==> config.mk <==
export PLATFORM = asap7
export DESIGN_NAME = spi_master
export DESIGN_NICKNAME = d
export VERILOG_FILES = /design/src/rtl/spi_pkg.sv /design/src/rtl/spi_tick_div.sv /design/src/rtl/spi_master.sv
export SDC_FILE = /design/constraint.sdc
export NUM_CORES = 1
export LEC_CHECK = 0
export BUFFER_PORTS_ARGS = -buffer_cell BUFx2_ASAP7_75t_R
export CAP_MARGIN = 20
export CORE_MARGIN = 3
export CORE_UTILIZATION = 44
export CORNER = BC
export CTS_CLUSTER_SIZE = 12
export DETAILED_ROUTE_END_ITERATION = 12
export MAX_ROUTING_LAYER = M5
export PLACE_DENSITY_LB_ADDON = 0.15
export SYNTH_ARGS = -nofsm -noshare
export SYNTH_HDL_FRONTEND = slang
export SYNTH_SLANG_ARGS = --single-unit
==> constraint.sdc <==
# times in ps, capacitances in fF
create_clock -name clk -period 180 [get_ports clk]
set_input_delay 9 -clock clk [delete_from_list [all_inputs] [get_ports clk]]
set_output_delay 9 -clock clk [all_outputs]
set_load 5 [all_outputs]
==> src/rtl/spi_pkg.sv <==
// Shared definitions for the SPI master.
// Holds the state encoding and width/divider limits.
package spi_pkg;

   localparam int SPI_DATA_W  = 8;
   localparam int SPI_MIN_DIV = 2;

   typedef enum logic [2:0] {
      ST_IDLE  = 3'd0,
      ST_SETUP = 3'd1,
      ST_XFER  = 3'd2,
      ST_HOLD  = 3'd3,
      ST_GAP   = 3'd4
   } spi_state_e;

endpackage

==> src/rtl/spi_tick_div.sv <==
// SCK half-period divider for the SPI master.
// Counts 0..CLK_DIV-1; tick marks the terminal count.
module spi_tick_div #(
   parameter int CLK_DIV = 4
) (
   input  logic clk,
   input  logic rst,
   input  logic clr,
   output logic tick
);

   localparam int CW = (CLK_DIV > 1) ? $clog2(CLK_DIV) : 1;

   logic [CW-1:0] cnt;

   assign tick = (cnt == CW'(CLK_DIV - 1));

   // free-running counter, restarted on clear and on terminal count
   always_ff @(posedge clk) begin
      if (rst || clr || tick) begin
         cnt <= '0;
      end else begin
         cnt <= cnt + 1'b1;
      end
   end

endmodule

==> src/rtl/spi_master.sv <==
// SPI mode-0 master, MSB first, one word per start.
// FSM and shift register; timing from spi_tick_div.
module spi_master
   import spi_pkg::*;
#(
   parameter int CLK_DIV = 4,
   parameter int DATA_W  = SPI_DATA_W
) (
   input  logic              clk,
   input  logic              rst,
   input  logic              start,
   input  logic              keep_ss,
   input  logic [DATA_W-1:0] data_in,
   output logic              busy,
   output logic              done,
   output logic [DATA_W-1:0] data_out,
   output logic              sck,
   output logic              mosi,
   input  logic              miso,
   output logic              ss
);

   if (CLK_DIV < SPI_MIN_DIV) begin : g_bad_div
      $error("spi_master: CLK_DIV must be at least %0d", SPI_MIN_DIV);
   end

   localparam logic [2:0] S_IDLE  = ST_IDLE;
   localparam logic [2:0] S_SETUP = ST_SETUP;
   localparam logic [2:0] S_XFER  = ST_XFER;
   localparam logic [2:0] S_HOLD  = ST_HOLD;
   localparam logic [2:0] S_GAP   = ST_GAP;

   localparam int HW = $clog2(2 * DATA_W);

   logic [2:0]        state;
   logic [2:0]        nxt;
   logic [DATA_W-1:0] sr;
   logic              rx_bit;
   logic              keep_q;
   logic [HW-1:0]     hcnt;
   logic              tick;
   logic              clr;
   logic              last_half;
   logic              last_fall;

   assign last_half = (hcnt == HW'(2 * DATA_W - 1));
   assign last_fall = (hcnt == HW'(2 * DATA_W - 2));
   assign clr       = (nxt != state);

   spi_tick_div #(
      .CLK_DIV (CLK_DIV)
   ) u_div (
      .clk  (clk),
      .rst  (rst),
      .clr  (clr),
      .tick (tick)
   );

   // next-state selection
   always_comb begin
      nxt = state;
      unique case (state)
         S_IDLE:  if (start) nxt = S_SETUP;
         S_SETUP: if (tick) nxt = S_XFER;
         S_XFER:  if (tick && last_half) nxt = S_HOLD;
         S_HOLD:  if (tick) nxt = keep_q ? S_IDLE : S_GAP;
         S_GAP:   if (tick) nxt = S_IDLE;
         default: nxt = S_IDLE;
      endcase
   end

   // state register, shifter and registered SPI outputs
   always_ff @(posedge clk) begin
      if (rst) begin
         state    <= S_IDLE;
         sr       <= '0;
         rx_bit   <= 1'b0;
         keep_q   <= 1'b0;
         hcnt     <= '0;
         busy     <= 1'b0;
         done     <= 1'b0;
         data_out <= '0;
         sck      <= 1'b0;
         mosi     <= 1'b0;
         ss       <= 1'b1;
      end else begin
         state <= nxt;
         done  <= 1'b0;
         unique case (state)
            S_IDLE: begin
               if (start) begin
                  sr     <= data_in;
                  keep_q <= keep_ss;
                  ss     <= 1'b0;
                  mosi   <= data_in[DATA_W-1];
                  busy   <= 1'b1;
                  hcnt   <= '0;
               end
            end
            S_SETUP: begin
               if (tick) begin
                  sck    <= 1'b1;
                  rx_bit <= miso;
               end
            end
            S_XFER: begin
               if (tick) begin
                  hcnt <= hcnt + 1'b1;
                  if (sck) begin
                     sck <= 1'b0;
                     sr  <= {sr[DATA_W-2:0], rx_bit};
                     if (!last_fall) mosi <= sr[DATA_W-2];
                  end else if (!last_half) begin
                     sck    <= 1'b1;
                     rx_bit <= miso;
                  end
               end
            end
            S_HOLD: begin
               if (tick) begin
                  data_out <= sr;
                  done     <= 1'b1;
                  if (keep_q) busy <= 1'b0;
                  else ss <= 1'b1;
               end
            end
            S_GAP: begin
               if (tick) busy <= 1'b0;
            end
            default: ;
         endcase
      end
   end

endmodule

==> asap7_excerpts/config.mk <==
# Excerpt of asap7/config.mk
# The design's config.mk overrides what is set with ?=.
export DONT_USE_CELLS          = *x1p*_ASAP7* *xp*_ASAP7*
export DONT_USE_CELLS          += SDF* ICG*
export MIN_ROUTING_LAYER       ?= M2
export MIN_CLK_ROUTING_LAYER   ?= M4
export MAX_ROUTING_LAYER       ?= M7
==> asap7_excerpts/tech.lef <==
# Excerpt of asap7/lef/asap7_tech_1x_201209.lef
LAYER M1
  TYPE ROUTING ;
  DIRECTION VERTICAL ;
  PITCH 0.036 ;
  WIDTH 0.018 ;
END M1
LAYER M2
  TYPE ROUTING ;
  DIRECTION HORIZONTAL ;
  WIDTH 0.018 ;
  PITCH 0.045 0.036 ;
END M2
LAYER M3
  TYPE ROUTING ;
  DIRECTION VERTICAL ;
  PITCH 0.036 ;
  WIDTH 0.018 ;
END M3
LAYER M4
  TYPE ROUTING ;
  DIRECTION HORIZONTAL ;
  PITCH 0.048 ;
  WIDTH 0.024 ;
END M4
LAYER M5
  TYPE ROUTING ;
  DIRECTION VERTICAL ;
  PITCH 0.048 ;
  WIDTH 0.024 ;
END M5
LAYER M6
  TYPE ROUTING ;
  DIRECTION HORIZONTAL ;
  PITCH 0.064 ;
  WIDTH 0.032 ;
END M6
LAYER M7
  TYPE ROUTING ;
  DIRECTION VERTICAL ;
  PITCH 0.064 ;
  WIDTH 0.032 ;
  TYPE ROUTING ;
  DIRECTION VERTICAL ;
END M7
# Excerpt of asap7/lef/asap7sc7p5t_28_R_1x_220121a.lef
SITE asap7sc7p5t
  CLASS CORE ;
  SIZE 0.054 BY 0.270 ;
END asap7sc7p5t
==> asap7_excerpts/setRC.tcl <==
# Excerpt of asap7/setRC.tcl
# Resistance in kohm and capacitance in fF, per um of wire. Final timing uses extracted values instead.
set_layer_rc -layer M2 -resistance 4.62311E-02 -capacitance 1.84542E-01
set_layer_rc -layer M3 -resistance 3.63251E-02 -capacitance 1.53955E-01
set_layer_rc -layer M4 -resistance 2.03083E-02 -capacitance 1.89434E-01
set_layer_rc -layer M5 -resistance 1.93005E-02 -capacitance 1.71593E-01
set_layer_rc -layer M6 -resistance 1.18619E-02 -capacitance 1.76146E-01
set_layer_rc -layer M7 -resistance 1.25311E-02 -capacitance 1.47030E-01
set_wire_rc -signal -resistance 3.23151E-02 -capacitance 1.73323E-01
set_wire_rc -clock -resistance 5.13971E-02 -capacitance 1.44549E-01
==> asap7_excerpts/cells.lib <==
/* Parts of the Liberty data used for synthesis and timing (excerpt, values as in the source). It
   holds, for a selection of cell families, the type with the most total area after synthesis (run
   1). It also covers part of the worst setup path after synthesis (run 1). Some of that path's arcs
   have their delay table, with only the index points near the path's slews and loads. Where several
   tables fit an arc's edges, the slowest sets its delay; tables that set no delay on this path are
   left out. Units and nominal conditions, the same in each file, are given once. Other cells,
   attributes and tables are omitted. */
/* asap7/lib/NLDM/asap7sc7p5t_AO_RVT_FF_nldm_211120.lib.gz */
library (asap7sc7p5t_AO_RVT_FF_nldm_211120) {
  delay_model : table_lookup;
  capacitive_load_unit (1,ff);
  leakage_power_unit : "1pW";
  time_unit : "1ps";
  voltage_unit : "1V";
  nom_temperature : 0;
  nom_voltage : 0.77;
  operating_conditions (PVT_0P77V_0C) {
    process : 1;
    temperature : 0;
    voltage : 0.77;
  }
  lu_table_template (delay_template_7x7_x1) {
    variable_1 : input_net_transition;
    variable_2 : total_output_net_capacitance;
  }
  cell (AO21x1_ASAP7_75t_R) {
    area : 0.08748;
    pin (Y) {
      direction : output;
      function : "(A1 * A2) + (B)";
      max_capacitance : 46.08;
      timing () {
        related_pin : "B";
        timing_sense : positive_unate;
        timing_type : combinational;
        when : "(!A1 * A2)";
        cell_fall (delay_template_7x7_x1) {
          index_1 ("5, 10");
          index_2 ("0.72, 1.44");
          values ( \
            "14.9859, 17.1689", \
            "16.1007, 18.2854" \
          );
        }
      }
    }
    pin (A1) {
      direction : input;
      capacitance : 0.620008;
    }
    pin (A2) {
      direction : input;
      capacitance : 0.634173;
    }
    pin (B) {
      direction : input;
      capacitance : 0.634463;
    }
  }
}
/* asap7/lib/NLDM/asap7sc7p5t_OA_RVT_FF_nldm_211120.lib.gz */
library (asap7sc7p5t_OA_RVT_FF_nldm_211120) {
  lu_table_template (delay_template_7x7_x1) {
    variable_1 : input_net_transition;
    variable_2 : total_output_net_capacitance;
  }
  cell (OA211x2_ASAP7_75t_R) {
    area : 0.11664;
    leakage_power () {
      value : 109.87;
    }
    pin (Y) {
      direction : output;
      function : "(A1 * B * C) + (A2 * B * C)";
      max_capacitance : 92.16;
      timing () {
        related_pin : "B";
        timing_sense : positive_unate;
        timing_type : combinational;
        when : "(A1 * !A2 * C)";
        cell_rise (delay_template_7x7_x1) {
          index_1 ("10, 20");
          index_2 ("1.44, 2.88");
          values ( \
            "21.0047, 23.8775", \
            "23.1398, 26.0131" \
          );
        }
      }
    }
    pin (A1) {
      direction : input;
      capacitance : 0.541166;
    }
    pin (A2) {
      direction : input;
      capacitance : 0.570419;
    }
    pin (B) {
      direction : input;
      capacitance : 0.437017;
    }
    pin (C) {
      direction : input;
      capacitance : 0.447261;
    }
  }
}
/* asap7/lib/NLDM/asap7sc7p5t_SIMPLE_RVT_FF_nldm_211120.lib.gz */
library (asap7sc7p5t_SIMPLE_RVT_FF_nldm_250407) {
  lu_table_template (delay_template_7x7) {
    variable_1 : input_net_transition;
    variable_2 : total_output_net_capacitance;
  }
  cell (NAND2x1_ASAP7_75t_R) {
    area : 0.08748;
    cell_leakage_power : 73.0228;
    leakage_power () {
      value : 73.0228;
    }
    pin (Y) {
      direction : output;
      function : "(!A) + (!B)";
      max_capacitance : 46.08;
      timing () {
        related_pin : "B";
        timing_sense : negative_unate;
        timing_type : combinational;
        cell_rise (delay_template_7x7) {
          index_1 ("5, 10, 20");
          index_2 ("0.72, 1.44");
          values ( \
            "6.22961, 8.31209", \
            "7.80387, 9.91639", \
            "10.0462, 12.84" \
          );
        }
      }
    }
    pin (A) {
      direction : input;
      capacitance : 1.07898;
    }
    pin (B) {
      direction : input;
      capacitance : 1.08055;
    }
  }
  cell (NOR2x1_ASAP7_75t_R) {
    area : 0.08748;
    cell_leakage_power : 45.8729;
    leakage_power () {
      value : 45.8729;
    }
    pin (Y) {
      direction : output;
      function : "(!A * !B)";
      max_capacitance : 46.08;
    }
    pin (A) {
      direction : input;
      capacitance : 1.08944;
    }
    pin (B) {
      direction : input;
      capacitance : 1.10419;
    }
  }
}
/* asap7/lib/NLDM/asap7sc7p5t_SEQ_RVT_FF_nldm_220123.lib */
library (asap7sc7p5t_SEQ_RVT_FF_nldm_220123) {
  lu_table_template (delay_template_7x7) {
    variable_1 : input_net_transition;
    variable_2 : total_output_net_capacitance;
  }
  cell (DFFHQNx1_ASAP7_75t_R) {
    area : 0.2916;
    leakage_power () {
      value : 150.698;
    }
    pin (QN) {
      direction : output;
      function : "IQN";
      max_capacitance : 46.08;
      timing () {
        related_pin : "CLK";
        timing_sense : non_unate;
        timing_type : rising_edge;
        cell_fall (delay_template_7x7) {
          index_1 ("5, 10");
          index_2 ("0.72, 1.44");
          values ( \
            "32.221, 35.789", \
            "33.746, 37.3171" \
          );
        }
      }
    }
    pin (CLK) {
      direction : input;
      capacitance : 0.52201;
    }
    pin (D) {
      direction : input;
      capacitance : 0.62135;
    }
    ff (IQN,IQNN) {
      clocked_on : "CLK";
      next_state : "!D";
    }
  }
}
; Use of the excerpt's cells after synthesis (run 1)
[synth_cells_by_type]
columns = lib_cell, n, area_um2
row1 = DFFHQNx1, 32, 9.331
row2 = OA211x2, 17, 1.983
row3 = NAND2x1, 21, 1.837
row4 = NOR2x1, 16, 1.400
row5 = AO21x1, 11, 0.962
row6 = types not in the excerpt (23), 76, 7.115
row7 = total, 173, 22.628

; Slew, load and delay along the worst setup path after synthesis (run 1)
; OpenSTA, ideal clock, no wires.
[synth_path_start]
path_type = reg2reg
launch_clk_at_ps = 0.0
[synth_path_arcs]
columns = lib_cell, pins, edges, in_slew_ps, load_fF, cell_delay_ps, t_out_ps
row1 = DFFHQNx1, CLK->QN, rise->fall, 0.0, 1.33, 33.7, 33.7
row2 = BUFx6f, A->Y, fall->fall, 16.7, 7.99, 18.1, 51.8
row3 = OR3x1, B->Y, fall->fall, 10.4, 0.63, 20.1, 71.9
row4 = AO21x1, A2->Y, fall->fall, 8.6, 1.33, 16.3, 88.2
row5 = BUFx6f, A->Y, fall->fall, 10.1, 5.95, 15.1, 103.3
row6 = AO21x1, B->Y, fall->fall, 8.5, 1.33, 17.6, 120.9
row7 = BUFx6f, A->Y, fall->fall, 10.5, 9.08, 16.7, 137.7
row8 = BUFx12f, A->Y, fall->fall, 11.1, 6.90, 14.5, 152.2
row9 = NAND2x1, B->Y, fall->rise, 7.1, 0.44, 6.1, 158.3
row10 = OA211x2, B->Y, rise->rise, 12.6, 0.62, 19.9, 178.2
[synth_capture]
t_arrival_ps = 178.2
required_time_ps = 164.8
slack_ps = -13.4

==> results of run 1 <==
==> flip-flops by register name, indices dropped and copies added, names as in the netlist, 2 cells and up <==
register   cells
data_out       8
hcnt           4
state          3
u_div.cnt      2
sr             8
==> per-layer routing <==
metal / vias to the layer above / routed length, um
M4: 18 / 34
M5: 0 / 21
M3: 45 / 174
M2: 772 / 183
M6: 0 / 0
M1: 640 / -
M7: - / 0
==> critical path, stage by stage, from the launching register on <==
cell and delay, ps:
DFFHQNx1 49, OR3x1 24, AO21x1 20, OR3x4 36, OR2x2 20, AOI211x1 12
==> cell usage in the layout (no fill, tap or decap), drive strengths merged, types with 4 or more instances in the layout <==
cell type,netlist,routed
AND2,5,5
AND3,8,8
AO21,11,11
BUF,13,47
DFFHQN,32,32
INV,20,20
NAND2,21,21
NOR2,16,16
OA21,6,6
OA211,17,17
OAI21,4,4
==> layout make-up <==
class	count	area, sq um	area share
clock buffer	7	0.598	0.0226
inverter	20	0.875	0.0331
multi-input combinational	108	11.0	0.417
sequential	32	9.33	0.353
tap	50	1.46	0.0551
timing repair buffer	40	3.18	0.120
==> kinds of logic after synthesis <==
logic type,Yosys count,share of synthesized area
xor+xnor,3,0.0213
flops,32,0.412
compound gates,46,0.228
simple gates,59,0.235
buf+inv,33,0.103
==> power groups by stage <==
stage	logic [mW]	clock network (mW)	registers [mW]
floorplan	0.0625	0	0.302
global placement	0.0691	0	0.304
detailed placement	0.0697	0	0.304
CTS	0.0714	0.155	0.294
global route	0.0752	0.165	0.294
finish	0.0718	0.153	0.293
==> per-stage QoR <==
stage / setup WS, ps / power [mW] / hold WS, ps / TNS [ps] / instance area [sq um]
after floorplan: -12.8 / 0.364 / 20.1 / -43.6 / 22.8
final: 6.68 / 0.518 / 2.31 / 0 / 26.5
after CTS: 7.11 / 0.520 / 0.686 / 0 / 26.3
after global placement: 7.15 / 0.373 / 31.7 / 0 / 25.5
after detailed placement: 6.36 / 0.374 / 31.7 / 0 / 25.5
after global routing: 3.44 / 0.534 / 0.0536 / 0 / 26.5
==> how the worst max path moves through the flow <==
| stage | slack [ps] | cells after the start | endpoint | from |
|---|---|---|---|---|
| floorplan | -13 | 9 | sr[0] | state[1] |
| global placement | 7 | 6 | sr[1] | u_div.cnt[0] |
| detailed placement | 6 | 6 | sr[2] | u_div.cnt[0] |
| CTS | 7 | 5 | hcnt[3] | u_div.cnt[1] |
| global route | 3 | 6 | rx_bit | state[1] |
| finish | 7 | 5 | hcnt[3] | u_div.cnt[1] |
==> what timing repair did <==
action                     4_1_cts  5_1_grt
setup buffers                    0        0
hold buffers                     3        2
hold endpoints to repair         5        2
setup endpoints to repair        0        0
==> summary.txt, run 1 <==
status: complete, no violations
CP max FO: 4
Comb pwr share: 0.139
# H-tree levels: 2
Hold Crit Endpoint: busy
synthesized instance count: 173
Crit. End Element: register
CTS max path bufs: 2
RSZ-0062 raised after global routing: false
crit share post-route: 0.963
Max VDD drop: 3730 uV
worst hold stages: 3
Final #Nets: 220
Die Ht: 13.2 um
mapped cell area: 22.6 sq um
die width: 13.2 um
core footprint: 48.1 sq um
CP Class: register to register
Layout Skew: 2.55 ps
Final ANT Viol Nets: 0
Int Pwr: 383 uW
Overall Global Routing Usage: 0.0389
reg-to-reg slack, setup: 7 ps
M4 usage: 0.0175
max-cap violation count: 0
Rows: 25
placed insts: 245
Final setup viols: 0
PD cells: 19,600 mW/mm^2
Sequential Power Share: 0.566
clk root buf: BUFx2
leakage power: 16.7 nW
I/O Pins: 26
first-pass GRT wire length: 677 um
YS warnings: 1
residual DRC count: 0
Iteration-0 DRC Markers: 57
M2 Track Usage GR: 0.0654
routed len/inst: 1.61 um
Rel. slew slack: 0.735
count of different cell masters after synthesis: 28
min-delay src: start
FF+latch count, synth: 32
CTS tree: built
count of pins over their slew limit: 0
Worst EP required: 204 ps
vias per cell: 5.74
Area contributors post-synth: DFFHQNx1 (41%), OA211x2 (8.8%), NAND2x1 (8.1%)
Startpoint Class: register
Syn Nets: 186
die area: 173 sq um
switching pwr: 135 uW
DR vias: 1,475
Clock Latency Late Sink: 37 ps
Final min period: 173 ps
worst reg2reg path endpoint: hcnt[3]
Synth top cells by count: DFFHQNx1 (32), NAND2x1 (21), INVx1 (20)
gr busiest metal: M2
Initial Utilization: 0.470
ys flop type: DFFHQNx1
Yosys top cell area share: 0.412
drt first pass iters: 4
GPL Wtd Cong: 0.540
IO buf count: 25
Least-Margin Pin Slew: 84.9 ps
Final Instance Count excl. Fillers: 257
Synth area leader: DFFHQNx1
Async SR Flop Fraction: 0
Fin. Hold Viols: 0
Critical Path AT: 198 ps
fillers: 283
M3 Use GR: 0.0500
worst min path class: primary input to register
clock group share of total power: 0.295
most frequent cell after synthesis: DFFHQNx1
CTS buffer count: 5
Avg Cell Area, Syn: 0.131 sq um
R2R depth: 5
clk slew on worst S/H paths: 21 ps
post_cts resized: 0
worst r2r src: u_div.cnt[1]
Post-DP HPWL: 327 um
Final Util: 0.550
pin count of the biggest net entering global routing: 22
Max Freq: 5770 MHz
grt total ovfl: 0
Antenna Cells: 0
Seq/Total Area, Yosys: 0.412
number of global-route vias before repair: 1,419
Clock Sinks: 32
layout overhead on the synthesized area: 16.9%
Switching Fraction: 0.261
Post-Route WL: 414 um
fraction of layout cells with a size suffix above 1: 0.411
(Power assumes the default switching activity.)
==> inputs of run 2 (changes only) <==
--- a/config.mk
+++ b/config.mk
@@ -14,6 +14,7 @@
 export DETAILED_ROUTE_END_ITERATION = 12
 export MAX_ROUTING_LAYER = M5
 export PLACE_DENSITY_LB_ADDON = 0.15
+export REMOVE_ABC_BUFFERS = 1
 export SYNTH_ARGS = -nofsm -noshare
 export SYNTH_HDL_FRONTEND = slang
 export SYNTH_SLANG_ARGS = --single-unit
==> summary.txt, run 2 (synthesis results as in run 1) <==
post-CTS setup buffer count: 0 (unchanged)
worst r2r src: state[1] (was u_div.cnt[1])
count of pins over their slew limit: 0 (unchanged)
pin count of the biggest net entering global routing: 22 (unchanged)
Max Freq: 5940 MHz (was 5770 MHz)
pre-CTS setup slack: 9.07 ps (was 6.36 ps)
residual DRC count: 0 (unchanged)
CTS max path bufs: 2 (unchanged)
Post-Route WL: 414 um (unchanged)
clk root buf: BUFx2 (unchanged)
worst reg2reg path endpoint: sr[2] (was hcnt[3])
DR vias: 1,519 (was 1,475)
Least-Margin Pin Slew: 88.8 ps (was 84.9 ps)
IO buf count: 25 (unchanged)
Final WS setup: 11.6 ps (was 6.68 ps)
Crit. End Element: register (unchanged)
Layout Skew: 2.95 ps (was 2.55 ps)
first-pass GRT wire length: 680 um (was 677 um)
Rel. slew slack: 0.723 (was 0.735)
reg-to-reg slack, setup: 12 ps (was 7 ps)
Largest regs: data_out: 8 flops, sr: 8 flops, hcnt: 4 flops (unchanged)
Overall Global Routing Usage: 0.0392 (was 0.0389)
Final #Nets: 223 (was 220)
CTS buffer count: 5 (unchanged)
Final Util: 0.557 (was 0.550)
Worst EP required: 211 ps (was 204 ps)
Final Power: 543 uW (was 518 uW)
most frequent cells in the layout: BUFx2 (36), DFFHQNx1 (32), NAND2x1 (21) (was BUFx2 (35), DFFHQNx1 (32), INVx1 (20), NAND2x1 (20), OA211x2 (17))
number of global-route vias before repair: 1,434 (was 1,419)
I/O Pins: 26 (unchanged)
worst min path class: primary input to register (unchanged)
layout overhead on the synthesized area: 18.5% (was 16.9%)
Clock Sinks: 32 (unchanged)
fraction of layout cells with a size suffix above 1: 0.417 (was 0.411)
Antenna Cells: 0 (unchanged)
# H-tree levels: 2 (unchanged)
Startpoint Class: register (unchanged)
CP max FO: 16 (was 4)
hold_ws: 1.82 ps (was 2.31 ps)
min-delay src: start (unchanged)
vias per cell: 5.82 (was 5.74)
CP Class: register to register (unchanged)
PD cells: 20,300 mW/mm^2 (was 19,600 mW/mm^2)
Fin Setup TNS: 0 ps (unchanged)
routed len/inst: 1.59 um (was 1.61 um)
die width: 13.2 um (unchanged)
clk slew on worst S/H paths: 22 ps (was 21 ps)
cts hold-fix bufs: 3 (unchanged)
Final setup viols: 0 (unchanged)
grt total ovfl: 0 (unchanged)
commonest non-fill, non-tap cell in the layout: BUFx2 (unchanged)
max-cap violation count: 0 (unchanged)
RSZ-0062 raised after global routing: false (unchanged)
leakage power: 17.1 nW (was 16.7 nW)
Iteration-0 DRC Markers: 25 (was 57)
core footprint: 48.1 sq um (unchanged)
worst hold stages: 3 (unchanged)
Hold Crit Endpoint: busy (unchanged)
GPL Wtd Cong: 0.539 (was 0.540)
post_cts resized: 0 (unchanged)
Max VDD drop: 3130 uV (was 3730 uV)
CP Launch Point: state[1] (was u_div.cnt[1])
Final ANT Viol Nets: 0 (unchanged)
drt first pass iters: 4 (unchanged)
status: complete, no violations (unchanged)
Critical Path AT: 199 ps (was 198 ps)
Die Ht: 13.2 um (unchanged)
Rows: 25 (unchanged)
Initial Utilization: 0.470 (unchanged)
R2R depth: 6 (was 5)
Clock Latency Late Sink: 38 ps (was 37 ps)
crit share post-route: 0.935 (was 0.963)
CTS tree: built (unchanged)
die area: 173 sq um (unchanged)
Post-DP HPWL: 325 um (was 327 um)
Final min period: 168 ps (was 173 ps)
Fin. Hold Viols: 0 (unchanged)
==> run 2: changes by cell type in the layout (fill, tap and decap cells not counted) <==
cell,before,now
BUFx3,8,11
BUFx4f,2,0
BUFx12,0,1
BUFx2,35,36
INVx3,0,1
NAND2x1,20,21
NAND2x2,1,0
==> run 2: cell type report <==
cell class,count,area [sq um]
Inverter,20,0.875
Fill cell,285,21.3
Clock buffer,7,0.671
Clock inverter,1,0.0729
Sequential cell,32,9.33
Multi-Input combinational cell,108,11.0
Timing Repair Buffer,43,3.44
Tap cell,50,1.46
==> run 2: worst max path at each step <==
stage	to	slack, ps	cells after the start
after global routing	data_out[1]	7	6
after detailed placement	data_out[2]	9	6
final	sr[2]	12	6
after floorplan	sr[0]	-31	5
after global placement	data_out[2]	11	6
after CTS	sr[0]	13	6
==> run 2: layer usage <==
layer	vias up	routed length [um]	global-route usage
M6	0	0	-
M5	0	22	0.0137
M4	16	40	0.0205
M7	-	0	-
M3	71	184	0.0531
M2	785	166	0.0610
M1	647	-	-
==> run 2: critical path, cell delays in order (launching register included) <==
cell and delay, ps:
DFFHQNx1 48, OR3x1 24, AO21x1 18, AO21x1 19, BUFx6f 18, NAND2x1 10
OA211x2 20
==> run 2: power by group <==
part           total [mW]  switching, mW  internal (mW)
Clock               0.178         0.0935         0.0847
Combinational      0.0735         0.0343         0.0392
Sequential          0.292         0.0116          0.280
==> run 2: metrics by stage <==
stage               cell area, sq um  cells
finish                          26.8    261
floorplan                       21.2    160
global placement                25.7    248
CTS                             26.7    259
detailed placement              25.7    248
global route                    26.8    261
==> inputs of run 3 (changes only) <==
==> constraint.sdc (replaced) <==
# times in ps, capacitances in fF
create_clock -name clk -period 136 [get_ports clk]
set_input_delay 6.8 -clock clk [delete_from_list [all_inputs] [get_ports clk]]
set_output_delay 6.8 -clock clk [all_outputs]
set_load 5 [all_outputs]
==> summary.txt, run 3 (synthesis results as in run 1) <==
vias per cell: 5.76 (was 5.82)
Die Ht: 13.2 um (unchanged)
crit share post-route: 1.23 (was 0.935)
Worst Path Buf+Inv: 1 (unchanged)
Largest regs: data_out: 8 flops, sr: 8 flops, hcnt: 4 flops (unchanged)
Initial Utilization: 0.470 (unchanged)
Crit. End Element: register (unchanged)
post-route cell area: 30.0 sq um (was 26.8 sq um)
DR top layer: M5 (unchanged)
PD cells: 25,000 mW/mm^2 (was 20,300 mW/mm^2)
worst min path class: primary input to register (unchanged)
CTS max path bufs: 2 (unchanged)
# H-tree levels: 2 (unchanged)
GPL Wtd Cong: 0.529 (was 0.539)
routed len/inst: 1.62 um (was 1.59 um)
dpl cell area: 26.6 sq um (was 25.7 sq um)
Final setup viols: 32 (was 0)
commonest non-fill, non-tap cell in the layout: BUFx2 (unchanged)
most frequent cells in the layout: BUFx2 (45), DFFHQNx1 (32), BUFx3 (28) (was BUFx2 (36), DFFHQNx1 (32), NAND2x1 (21))
Overall Global Routing Usage: 0.0421 (was 0.0392)
Max VDD drop: 4950 uV (was 3130 uV)
clk root buf: BUFx2 (unchanged)
Fin. Hold Viols: 0 (unchanged)
WL M2: 183 um (was 166 um)
CP delay by family, top: flip-flops (was compound AO/OA/AOI/OAI gates)
clk slew on worst S/H paths: 23 ps (was 22 ps)
critical-path cell list: BUFx3, XOR2x2, AND3x4, OAI21x1, NAND2x1, OA211x2 (was OR3x1, AO21x1, AO21x1, BUFx6f, NAND2x1, OA211x2)
max-cap violation count: 0 (unchanged)
drt first pass iters: 3 (was 4)
number of global-route vias before repair: 1,552 (was 1,434)
Post-Route WL: 471 um (was 414 um)
M4 WL: 47 um (was 40 um)
fillers: 282 (was 285)
Antenna Cells: 0 (unchanged)
layout overhead on the synthesized area: 32.7% (was 18.5%)
Final Power: 752 uW (was 543 uW)
Rows: 25 (unchanged)
I/O Pins: 26 (unchanged)
wire length on M3: 224 um (was 184 um)
Final ANT Viol Nets: 0 (unchanged)
status: finished with violations (was complete, no violations)
failing checks: negative setup slack
die area: 173 sq um (unchanged)
Least-Margin Pin Slew: 59.0 ps (was 88.8 ps)
CP max FO: 8 (was 16)
residual DRC count: 0 (unchanged)
Worst path max stage delay: 45 ps (was 48 ps)
CP Class: register to register (unchanged)
Final WS setup: -31.0 ps (was 11.6 ps)
core footprint: 48.1 sq um (unchanged)
CTS buffer count: 5 (unchanged)
Final Util: 0.624 (was 0.557)
Iteration-0 DRC Markers: 61 (was 25)
fraction of layout cells with a size suffix above 1: 0.515 (was 0.417)
Layout Skew: 3.28 ps (was 2.95 ps)
DR vias: 1,675 (was 1,519)
Max Freq: 5990 MHz (was 5940 MHz)
die width: 13.2 um (unchanged)
Clock Sinks: 32 (unchanged)
Post-DP HPWL: 339 um (was 325 um)
Critical Path AT: 197 ps (was 199 ps)
grt total ovfl: 0 (unchanged)
Clock Latency Late Sink: 38 ps (about the same)
Final min period: 167 ps (was 168 ps)
RSZ-0062 raised after global routing: true (was false)
Rel. slew slack: 0.816 (was 0.723)
first-pass GRT wire length: 737 um (was 680 um)
CTS tree: built (unchanged)
pin count of the biggest net entering global routing: 19 (was 22)
leakage power: 20.7 nW (was 17.1 nW)
count of pins over their slew limit: 0 (unchanged)
Worst EP required: 166 ps (was 211 ps)
CP max-delay cell: DFFHQNx1 (unchanged)
Startpoint Class: register (unchanged)
Final #Nets: 253 (was 223)
IO buf count: 25 (unchanged)
[run 3: cell types whose count changed in the layout (fill, tap and decap cells not counted), sizes merged]
cell	change
BUF	+30
[run 3: worst min-delay path, cell delays in order]
cell     delay (ps)
BUFx2            10
BUFx2            13
BUFx3            19
AOI21x1           8
[run 3: final timing paths]
kind                            startpoint      end  slack [ps]  cells after the start
worst min register to register        mosi     mosi          47                      2
worst max register to register    state[1]   rx_bit         -31                      6
worst min-delay path                   rst  hcnt[0]           7                      4
worst max-delay path              state[1]   rx_bit         -31                      6
[run 3: metrics by stage]
stage	instances	setup TNS (ps)	hold WS, ps	setup WS [ps]
finish	291	-602	7.03	-31.0
global route	291	-705	5.35	-34.6
CTS	282	-574	0.0429	-29.6
detailed placement	258	-894	29.8	-37.4
global placement	258	-865	29.5	-35.1
floorplan	160	-1422	1.53	-75.3
[run 3: layer usage]
layer	vias to the layer above	track usage
M7	-	-
M6	0	-
M5	0	0.0117
M4	16	0.0205
M3	69	0.0617
M2	883	0.0641
M1	707	-
[run 3: repair_timing]
item | in CTS | in global routing
endpoints found under the hold margin | 11 | 3
gates cloned | 1 | 1
setup endpoints to repair | 32 | 32
resized for setup | 11 | 5
hold buffers | 10 | 3
pin swaps | 17 | 7
setup buffers | 5 | 6
[run 3: power by group]
part           leakage, nW  internal, mW  switching [mW]
logic                 14.9        0.0705          0.0531
registers             5.19         0.371          0.0156
clock network        0.538         0.112           0.129
[run 3: final cells by class]
cell class / instances / area (sq um) / share of cell area
multi-input combinational: 108 / 11.4 / 0.381
sequential: 32 / 9.33 / 0.311
timing repair buffer: 73 / 6.17 / 0.205
tap: 50 / 1.46 / 0.0486
inverter: 20 / 0.889 / 0.0296
clock buffer: 7 / 0.671 / 0.0223
clock inverter: 1 / 0.0729 / 0.00243
